File: src/rtl/i2s_rx_master_ctrl.sv
// Master-mode I2S receiver: derives BCLK/LRCLK from CLK, deserialises ADCDAT
// and hands out left/right pairs over a valid/ready port with sticky overrun.
module i2s_rx_master_ctrl #(
  parameter int wordLength = 16,
  parameter int slotLength = 32,
  parameter int clkDiv     = 4
) (
  input  logic                  CLK,
  input  logic                  RST,
  input  logic                  enable,
  input  logic                  ADCDAT,
  output logic                  BCLK,
  output logic                  LRCLK,
  output logic [wordLength-1:0] leftWord,
  output logic [wordLength-1:0] rightWord,
  output logic                  sampleValid,
  input  logic                  sampleReady,
  output logic                  overrun,
  input  logic                  clearOverrun
);

  localparam int DivW = (clkDiv > 1) ? $clog2(clkDiv) : 1;
  localparam int BitW = (slotLength > 1) ? $clog2(slotLength) : 1;
  localparam logic [DivW-1:0] DivLast = DivW'(clkDiv - 1);
  localparam logic [BitW-1:0] BitLast = BitW'(slotLength - 1);
  localparam logic [BitW-1:0] WordEnd = BitW'(wordLength);

  typedef enum logic [1:0] {IDLE, LEFT, RIGHT} stateType;

  stateType              state;
  logic [DivW-1:0]       divCnt;
  logic [BitW-1:0]       bitCnt;
  logic [wordLength-1:0] shiftReg;
  logic [wordLength-1:0] leftHold;
  logic                  pairPending;
  logic                  inWord;
  logic [wordLength-1:0] shiftNext;

  // Bit positions 1..wordLength carry data; position 0 is the I2S one-bit delay.
  assign inWord    = (bitCnt != '0) && (bitCnt <= WordEnd);
  assign shiftNext = {shiftReg[wordLength-2:0], ADCDAT};

  always_ff @(posedge CLK) begin
    if (RST) begin
      state       <= IDLE;
      divCnt      <= '0;
      bitCnt      <= '0;
      shiftReg    <= '0;
      leftHold    <= '0;
      pairPending <= 1'b0;
      BCLK        <= 1'b0;
      LRCLK       <= 1'b0;
      leftWord    <= '0;
      rightWord   <= '0;
      sampleValid <= 1'b0;
      overrun     <= 1'b0;
    end else begin
      pairPending <= 1'b0;
      case (state)
        IDLE: begin
          divCnt <= '0;
          bitCnt <= '0;
          BCLK   <= 1'b0;
          LRCLK  <= 1'b0;
          if (enable) state <= LEFT;
        end
        default: begin
          if (divCnt == DivLast) begin
            divCnt <= '0;
            BCLK   <= ~BCLK;
            if (!BCLK) begin
              if (inWord) shiftReg <= shiftNext;
              if (bitCnt == WordEnd) begin
                if (state == LEFT) leftHold <= shiftNext;
                else pairPending <= 1'b1;
              end
            end else if (bitCnt == BitLast) begin
              bitCnt <= '0;
              if (state == LEFT) begin
                state <= RIGHT;
                LRCLK <= 1'b1;
              end else begin
                state <= enable ? LEFT : IDLE;
                LRCLK <= 1'b0;
              end
            end else begin
              bitCnt <= bitCnt + 1'b1;
            end
          end else begin
            divCnt <= divCnt + 1'b1;
          end
        end
      endcase

      // A pending pair loads if the output slot is free or drains this cycle.
      if (pairPending && (!sampleValid || sampleReady)) begin
        leftWord    <= leftHold;
        rightWord   <= shiftReg;
        sampleValid <= 1'b1;
      end else if (sampleValid && sampleReady) begin
        sampleValid <= 1'b0;
      end

      if (pairPending && sampleValid && !sampleReady) overrun <= 1'b1;
      else if (clearOverrun) overrun <= 1'b0;
    end
  end

endmodule

File: config.mk
export PLATFORM = ihp-sg13g2
export DESIGN_NAME = i2s_rx_master_ctrl
export DESIGN_NICKNAME = d
export VERILOG_FILES = /design/src/rtl/i2s_rx_master_ctrl.sv
export SDC_FILE = /design/constraint.sdc
export NUM_CORES = 1
export LEC_CHECK = 0
export BUFFER_PORTS_ARGS = -buffer_cell sg13g2_buf_1
export CAP_MARGIN = 20
export CORE_MARGIN = 22
export CORE_UTILIZATION = 45
export CTS_BUF_LIST = sg13g2_buf_8
export DETAILED_ROUTE_END_ITERATION = 7
export HOLD_SLACK_MARGIN = 0.1
export PLACE_DENSITY = 0.66
export SLEW_MARGIN = 10
export SYNTH_ARGS = -nofsm -noshare
export SYNTH_HDL_FRONTEND = slang
export SYNTH_SLANG_ARGS = --single-unit
File: constraint.sdc
create_clock -name CLK -period 2.9 [get_ports CLK]
set_clock_uncertainty 0.2 [all_clocks]
set_input_delay 0.29 -clock CLK [delete_from_list [all_inputs] [get_ports CLK]]
set_output_delay 0.29 -clock CLK [all_outputs]
set_load 0.01 [all_outputs]
==> results of run 1 <==
==> cells by family (layout without fill, tap and decap cells) <==
group,Yosys count,after routing,share of synthesized area
muxes,1,1,0.00290
AOI/OAI and AO/OA,85,85,0.123
xor gates and xnor gates,9,9,0.0209
other,1,78,0.00116
DFF,78,78,0.611
and+or+nand+nor,152,152,0.194
buffers and inverters,28,105,0.0464
==> worst paths after layout <==
check / start / endpoint / cells past startpoint
worst max register to register: bitCnt[1] / shiftReg[8] / 6
worst min register to register: rightWord[6] / rightWord[6] / 2
worst min-delay path: rightWord[6] / rightWord[6] / 2
worst max-delay path: RST / rightWord[15] / 7
==> state kept, by name (all words and copies together), names as in the netlist <==
name	flops
leftHold	16
leftWord	16
rightWord	16
shiftReg	16
bitCnt	5
divCnt	2
state	2
BCLK	1
LRCLK	1
overrun	1
pairPending	1
sampleValid	1
==> placed cells by master (no fill, tap or decap), types with 4 or more instances in the layout <==
| cell | netlist | layout |
|---|---|---|
| nand2_1 | 105 | 105 |
| dfrbpq_1 | 78 | 78 |
| tiehi | 1 | 78 |
| buf_1 | 17 | 71 |
| a21oi_1 | 68 | 68 |
| nand3_1 | 18 | 18 |
| o21ai_1 | 17 | 17 |
| buf_8 | 4 | 17 |
| dlygate4sd3_1 | 0 | 12 |
| nor2_1 | 9 | 9 |
| xor2_1 | 5 | 5 |
| and2_1 | 4 | 4 |
| inv_1 | 2 | 4 |
| and4_1 | 4 | 4 |
| xnor2_1 | 4 | 4 |
| nor2b_1 | 4 | 4 |
==> area by class of cell <==
cell class,instances,area share
Clock buffer,17,0.0523
Clock inverter,2,0.00142
Inverter,2,0.00142
Multi-Input combinational cell,247,0.278
Sequential cell,78,0.499
Tie cell,78,0.0739
Timing Repair Buffer,84,0.0940
==> worst max-delay path, cell delays in order <==
cell           delay (ns)
dlygate4sd3_1        0.34
buf_1                0.16
buf_1                0.21
buf_1                0.18
buf_1                0.19
buf_1                0.19
a21oi_1              0.06
==> through the flow <==
| stage | std cells | setup slack (ns) | util | power [W] | area [um2] |
|---|---|---|---|---|---|
| after global placement | 477 | 1.28 | 0.512 | 0.00150 | 7060 |
| final | 508 | 1.19 | 0.556 | 0.00219 | 7660 |
| after global routing | 508 | 1.09 | 0.556 | 0.00225 | 7660 |
| after detailed placement | 477 | 1.22 | 0.512 | 0.00150 | 7060 |
| after CTS | 508 | 1.18 | 0.556 | 0.00221 | 7660 |
| after floorplan | 431 | 1.55 | - | 0.00150 | 6810 |
==> per-layer routing <==
| metal | track usage | vias up |
|---|---|---|
| Metal5 | 0 | - |
| Metal4 | 0 | 0 |
| Metal3 | 0.0898 | 30 |
| Metal1 | - | 1473 |
| Metal2 | 0.146 | 1168 |
==> power by group through the flow <==
stage	registers, W	clock network (W)	logic [W]
floorplan	0.00147	0	0.0000239
global placement	0.00147	0	0.0000286
detailed placement	0.00147	0	0.0000286
CTS	0.00146	0.000718	0.0000310
global route	0.00146	0.000752	0.0000381
finish	0.00146	0.000699	0.0000326
==> metrics.md, run 1 <==
| Metric | Value |
|---|---|
| Status | complete, but fails checks |
| Failing checks | max-fanout violations |
| Yosys reg bits | 78 |
| Worst slew pin tran | ~0.35 ns |
| Gr usage total | 0.0573 |
| Syn Std Cell Area | approximately 6300 um2 |
| Max-Cap Viols | 0 |
| Tap Count | 0 |
| Clock power share | 0.319 |
| Core area | between 10000 and 15000 um2 |
| CP Data Required Time | around 2.8 ns |
| Cts hold-fix bufs | 12 |
| Multi-input logic area | 2130 um2 |
| Final GP Congestion | around 0.47 |
| Initial antenna violation count | 0 |
| Switch share | 0.136 |
| Nets | 514 |
| Largest net degree at the start of global routing | 17 |
| H-Tree Depth | 4 |
| Vias in the first global route | about 2800 |
| Int Pwr | approximately 0.0019 W |
| Via count | approximately 2700 |
| DR iter-0 viols | 100 |
| Final TNS setup | 0 ns |
| TritonCTS clock tree | done |
| TritonCTS Buffers | 17 |
| Metal4 WL | 107 um |
| Routed Antenna Nets | 0 |
| Synth top area cells | dfrbpq_1 61%, nand2_1 12%, a21oi_1 9.9%, nand3_1 2.6%, o21ai_1 2.5% |
| # port buffers | between 40 and 50 |
| DRC Markers | 0 |
| Setup Viol. Count Final | 0 |
| Num Clock Sinks | between 70 and 80 |
| Metal2 WL | ~5700 um |
| Grt ovf | 0 |
| Inserted Diodes | 0 |
| Comb power frac | 0.015 |
| Number of post-CTS setup repair buffers | 0 |
| Row cnt | 31 |
| Final Hold Fails | 0 |
| Setup slack, reg-to-reg | between 1 and 1.5 ns |
| Syn Inst Count | approximately 350 |
| Share of post-route cells with drive strength above 1 | 0.0374 |
| Root Buffer | buf_8 |
| Share of the synthesized area in the top cell type | 0.611 |
| Peak VDD IR | approximately 7.2 mV |
| Critical path arrival | 1.62 ns |
| Pins Over Slew Limit | 0 |
| YS warnings | 1 |
| Crit end category | flip-flop |
| WL/cell | ~20 um |
| Metal3 wire length | ~4400 um |
| Final HPWL DP | 7840 um |
| Fin Hold WS | 0.0964 ns |
| Seq/Total Area, Yosys | 0.611 |
| FF/Latch Area | between 3000 and 4000 um2 |
| IO Count | between 40 and 50 |
| Clk pin slew, worst setup/hold paths | ~0.030 ns |
| Worst Hold Class | flip-flop to flip-flop |
| WL final | approximately 10000 um |
| Most common cell in the netlist | nand2_1 |
| Synth-to-layout area growth | 22.6% |
| Kind of critical path | primary input to flip-flop |
| Leakage power | around 400 nW |
| Crit share post-route | 0.591 |
| Synth Flop Type | dfrbpq_1 |
| Die area | between 20000 and 30000 um2 |
| DR top layer | Metal4 |
| Synth cell types | 26 |
| Critical path launch point type | primary input |
| Number of fill cells | between 700 and 800 |
| Setup repair after global routing missed its margin | no |
| Switching pwr | between 0.0002 and 0.0003 W |
| Synth area leader | dfrbpq_1 |
| Reg power frac | 0.666 |
| Crit-path max FO | 8 |
| Pwr dens | 286 nW/um2 |
| Vias per cell | about 5.3 |
| Cts repair resizes | 0 |
| Mapped Avg Cell Area | about 18 um2 |
| Die X | ~160 um |
| Max-fanout violation count | 1 |
| Max Clk Rate | between 500 and 600 MHz |
| Worst-skew pair later-pin latency | around 0.23 ns |
| Min cycle time layout | 1.71 ns |
| Pre-antenna DRT Iters | 5 |
| Clock Path Buffers | 2 |
| Global-route wire length before repair | 17000 um |
| Die Y | about 160 um |
| Slew HR | 0.862 |
| Initial Utilization | 0.454 |
| Commonest cells post-synth | 105 x nand2_1, 78 x dfrbpq_1, 68 x a21oi_1 |
Power figures use the tool's default switching activity.
==> inputs of run 2 (changes only) <==
Settings changed: ABC_AREA set to 1.
Clock period 2.9 ns to 1.8 ns, I/O delays scaled along.
==> run 2 against run 1 <==
Worst hold slack got worse by 0.0039 ns. Sequential power rose by 61%. Setup slack got worse by 0.92 ns. Die area rose by 2.0%. Flip-flop and latch count did not move. Largest cell class unchanged. Synthesized area rose by 2.7%. Global-route usage barely moved. The flow still finishes with violations (max-fanout violations). Critical path depth did not move. Cell count rose by 17%. Clock-buffer cell count did not move. Via count rose by 8.6%. Register-to-register slack got worse by 0.99 ns.
==> metrics.md, run 2 <==
| Metric | Value |
|---|---|
| Status | complete, but fails checks |
| Failing checks | max-fanout violations |
| Final TNS setup | 0 ns |
| Synth area leader | dfrbpq_1 |
| TritonCTS Buffers | 17 |
| Worst Hold Class | flip-flop to flip-flop |
| Delay-heaviest family, CP | simple AND/OR/NAND/NOR gates |
| Crit end category | flip-flop |
| Pre-antenna DRT Iters | 4 |
| YS warnings | 1 |
| CP Data Required Time | between 1.5 and 2 ns |
| Max-Cap Viols | 0 |
| Yosys reg bits | approximately 80 |
| Seq/Total Area, Yosys | 0.595 |
| Routed Antenna Nets | 0 |
| Share of the synthesized area in the top cell type | 0.595 |
| Setup repair after global routing missed its margin | no |
| Mapped Avg Cell Area | ~16 um2 |
| Num Clock Sinks | slightly below 80 |
| Max Clk Rate | 654 MHz |
| Critical path launch point type | flip-flop |
| Vias per cell | a little under 5 |
| Vias in the first global route | just over 3000 |
| Tap Count | 0 |
| Max-fanout violation count | 1 |
| Number of fill cells | just under 800 |
| Clock Path Buffers | 2 |
| CP Cell Sequence | nand2_2 > nor2_1 > nand3_1 > nand2_1 > nand2_1 > a21oi_1 > dlygate4sd3_1 |
| Overall power | 0.00357 W |
| CP peak stage delay | 0.37 ns |
| Die X | between 150 and 200 um |
| Via count | between 2000 and 3000 |
| Grt ovf | 0 |
| TritonCTS clock tree | done |
| Most frequent cells in the layout | 78 x dfrbpq_1, 78 x tiehi, 72 x buf_1 |
| Leakage power | 385 nW |
| Global-route wire length before repair | roughly 18000 um |
| Cts repair resizes | 0 |
| Inserted Diodes | 0 |
| WL final | approximately 11000 um |
| Root Buffer | buf_8 |
| DR iter-0 viols | about 100 |
| Kind of critical path | flip-flop to flip-flop |
| Gr usage total | 0.0573 |
| Synth cell types | 18 |
| Min cycle time layout | about 1.5 ns |
| Crit-path max FO | 4 |
| Core area | approximately 14000 um2 |
| Number of post-CTS setup repair buffers | 0 |
| Most common cell in the netlist | dfrbpq_1 |
| Pwr dens | ~420 nW/um2 |
| Cell area after layout | about 8400 um2 |
| DRC Markers | 0 |
| Synth-to-layout area growth | 31.1% |
| Row cnt | 31 |
| Synth Flop Type | dfrbpq_1 |
| Largest net degree at the start of global routing | 17 |
| Pins Over Slew Limit | 0 |
| Final GP Congestion | 0.477 |
| Die Y | ~160 um |
| Initial antenna violation count | 0 |
| Cts hold-fix bufs | 40 |
| Peak VDD IR | a little under 10 mV |
| CP max-delay cell | dlygate4sd3_1 |
| CP bufs+invs | 1 |
| Commonest cells post-synth | 78 x dfrbpq_1, 61 x nand2_1, 57 x inv_1 |
| Cell mode on critical path | nand2_1 |
| Worst-skew pair later-pin latency | between 0.2 and 0.25 ns |
| Initial Utilization | 0.460 |
| Slew HR | 0.927 |
| Share of post-route cells with drive strength above 1 | 0.0487 |
| H-Tree Depth | 4 |
| # port buffers | 41 |
| Critical path arrival | 1.44 ns |
| Nets | approximately 600 |
| Post-placement cell area | between 7000 and 8000 um2 |
| Setup Viol. Count Final | 0 |
| Crit share post-route | 0.850 |
| Synth top area cells | dfrbpq_1 59%, a21oi_1 7.9%, nand2_1 6.9%, nand3_1 5.1%, inv_1 4.8% |
| Worst slew pin tran | around 0.18 ns |
| WL/cell | between 15 and 20 um |
| Die area | ~27000 um2 |
| Syn Std Cell Area | approximately 6400 um2 |
| Final Hold Fails | 0 |
| IO Count | 42 |
| Final HPWL DP | 7830 um |
| Clk pin slew, worst setup/hold paths | roughly 0.030 ns |
| Syn Inst Count | 407 |
## run 2: changes by cell type in the layout (fill, tap and decap cells not counted), sizes merged, moves of 18 or more
cell         previous run  this run
nand2                 105        65
nor2                    9        30
nand3                  18        36
inv                     4        60
dlygate4sd3            12        40
## run 2: logic make-up after synthesis
group / synth area share
simple gates: 0.200
buf+inv: 0.0794
flops: 0.595
compound gates: 0.124
other cells: 0.00113
## run 2: where the power goes
part           switching [W]  internal [W]  total (W)
Combinational      0.0000624     0.0000280  0.0000905
Clock               0.000437      0.000689    0.00113
Sequential        0.00000157       0.00235    0.00235
## run 2: area by class of cell
type | count | area, um2 | area share
inverter | 58 | 318 | 0.0377
multi-input combinational | 246 | 2080 | 0.248
clock buffer | 17 | 401 | 0.0476
clock inverter | 2 | 10.9 | 0.00129
sequential | 78 | 3820 | 0.454
timing repair buffer | 117 | 1220 | 0.145
tie | 78 | 566 | 0.0672
## run 2: metal layers
metal / wire [um] / global-route usage
Metal5: 0 / 0
Metal3: 4610 / 0.0901
Metal4: 142 / 0
Metal2: 5800 / 0.146
## run 2: worst paths after layout
check	startpoint	end	slack [ns]	cells after the start
worst max-delay path	divCnt[0]	state[0]	0.27	7
worst min-delay path	rightWord[6]	rightWord[6]	0.09	2
worst max register to register	divCnt[0]	state[0]	0.27	7
worst min register to register	rightWord[6]	rightWord[6]	0.09	2
## run 2: worst min-delay path: cells and delay by family, from the launching register on
| kind | cells | cell delay [ns] |
|---|---|---|
| buf+inv | 1 | 0.03 |
| compound gates | 1 | 0.05 |
| flops | 1 | 0.17 |
## run 2: per-stage QoR
stage / hold slack (ns) / utilization / setup slack (ns) / cells
finish: 0.0925 / 0.604 / 0.271 / 596
global route: 0.114 / 0.604 / 0.124 / 596
CTS: 0.100 / 0.604 / 0.286 / 596
detailed placement: 0.0768 / 0.527 / 0.408 / 537
global placement: 0.0705 / 0.527 / 0.461 / 537
floorplan: 0.0327 / - / 0.662 / 484
==> inputs of run 3 (changes only) <==
Settings changed: PLACE_DENSITY 0.66 to 0.68.
Clock period 1.8 ns to 1.2 ns, I/O delays scaled along.
==> run 3 against run 2 <==
Combinational power up 79%. Largest cell class unchanged. Register-to-register slack worse by 0.25 ns. Total power up 51%. Worst hold slack about the same. The run still ends with max-fanout violations unresolved. Sequential share of layout area down 2.6 points. Sequential power up 50%. Cell count up 4.0%. Largest power group unchanged. Non-clock buffer count up 24.
==> metrics.md, run 3 (same netlist as run 2, synthesis figures left out) <==
| Metric | Value |
|---|---|
| Max-Cap Viols | 0 |
| Commonest non-fill, non-tap cell in the layout | tiehi |
| Inserted Diodes | 0 |
| Die area | around 27000 um2 |
| Cell area after layout | 8950 um2 |
| Tap Count | 0 |
| Max Clk Rate | around 850 MHz |
| Synth-to-layout area growth | 39.4% |
| Grt ovf | 0 |
| Global-route wire length before repair | between 15000 and 20000 um |
| Clk pin slew, worst setup/hold paths | about 0.03 ns |
| Initial Utilization | 0.460 |
| Share of post-route cells with drive strength above 1 | 0.134 |
| Peak VDD IR | 13.6 mV |
| # port buffers | approximately 40 |
| Final Hold Fails | 0 |
| Gr usage total | 0.0628 |
| Metal2 WL | ~6700 um |
| WL final | roughly 12000 um |
| Metal4 WL | approximately 280 um |
| Num Clock Sinks | a little under 80 |
| DR iter-0 viols | between 150 and 200 |
| CP Data Required Time | roughly 1.1 ns |
| Post-placement cell area | 7580 um2 |
| Crit share post-route | 0.979 |
| Vias per cell | between 4 and 5 |
| Kind of critical path | flip-flop to flip-flop |
| Util after Layout | 0.642 |
| H-Tree Depth | 4 |
| Clock Path Buffers | 2 |
| WL/cell | 18.8 um |
| Routed Antenna Nets | 0 |
| Core area | around 14000 um2 |
| Worst Hold Class | flip-flop to flip-flop |
| Vias in the first global route | about 3200 |
| Die X | 163 um |
| Critical path launch point type | flip-flop |
| Leakage power | between 300 and 400 nW |
| TritonCTS clock tree | done |
| Row cnt | 31 |
| Pwr dens | between 600 and 700 nW/um2 |
| Final TNS setup | 0 ns |
| Status | complete, but fails checks |
| Max-fanout violation count | 1 |
| Setup Viol. Count Final | 0 |
| Metal3 wire length | about 4700 um |
| DR top layer | Metal4 |
| Pre-antenna DRT Iters | 4 |
| TritonCTS Buffers | 17 |
| Final GP Congestion | 0.485 |
| IO Count | 42 |
| Crit-path max FO | 6 |
| Initial antenna violation count | 0 |
| Worst-skew pair later-pin latency | approximately 0.22 ns |
| DRC Markers | 0 |
| Number of fill cells | between 700 and 800 |
| Via count | 3062 |
| Setup repair after global routing missed its margin | yes |
| Overall power | 0.00538 W |
| Worst slew pin tran | roughly 0.14 ns |
| Nets | roughly 630 |
| Fin Hold WS | 0.0922 ns |
| Failing checks | max-fanout violations |
| Pins Over Slew Limit | 0 |
| Min cycle time layout | around 1.2 ns |
| Die Y | 163 um |
| Most frequent cells in the layout | 78 x tiehi, 74 x dfrbpq_1, 71 x buf_1 |
| Final HPWL DP | between 8000 and 9000 um |
| Crit end category | flip-flop |
| Critical path arrival | 1.08 ns |
| Largest net degree at the start of global routing | 17 |
| Slew HR | 0.944 |
| Root Buffer | buf_8 |
==> run 3: changes by cell type in the layout (fill, tap and decap cells not counted), sizes merged <==
cell	before	now
buf	94	120
dlygate4sd3	40	38
==> run 3: path summary, 6_finish.rpt <==
check | startpoint | to | slack (ns) | cells past startpoint
worst max-delay path | divCnt[0] | leftHold[7] | 0.03 | 9
worst min-delay path | rightWord[7] | rightWord[7] | 0.09 | 2
worst max register to register | divCnt[0] | leftHold[7] | 0.03 | 9
worst min register to register | rightWord[7] | rightWord[7] | 0.09 | 2
==> run 3: critical path, cell delays in order, from the launching register on <==
cell and delay (ns):
dfrbpq_2 0.19, nand2_2 0.07, inv_2 0.05, nand2_2 0.07, nor2_2 0.11, buf_8 0.11, buf_2 0.08, nand3_1 0.07
nand2_1 0.07, nor2_1 0.04
==> run 3: layer usage <==
metal / track usage / vias up
Metal5: 0 / -
Metal4: 0 / 0
Metal3: 0.0927 / 54
Metal2: 0.168 / 1291
Metal1: - / 1717
==> run 3: repair_timing <==
action	CTS	global route
hold endpoints to repair	42	1
resized for setup	6	45
setup buffers	2	11
hold buffers	38	1
pin swaps	2	6
setup endpoints to repair	10	58
==> run 3: final cells by class <==
cell class / instances / area, um2 / area share
sequential: 78 / 3830 / 0.428
multi-input combinational: 246 / 2170 / 0.242
clock buffer: 17 / 401 / 0.0448
clock inverter: 2 / 10.9 / 0.00122
tie: 78 / 566 / 0.0632
timing repair buffer: 141 / 1660 / 0.185
inverter: 58 / 319 / 0.0357
==> run 3: power by group <==
group	switching (W)	total, W	internal (W)
Clock	0.000651	0.00168	0.00103
Combinational	0.000103	0.000162	0.0000587
Sequential	0.00000230	0.00353	0.00353
Total	0.000757	0.00538	0.00462
==> run 3: stage by stage <==
step                      setup WS [ns]  std cells
after CTS                      -0.00422        609
after global placement           0.0362        550
after detailed placement        -0.0226        550
after floorplan                  0.0617        484
final                            0.0251        620
after global routing            -0.0349        620
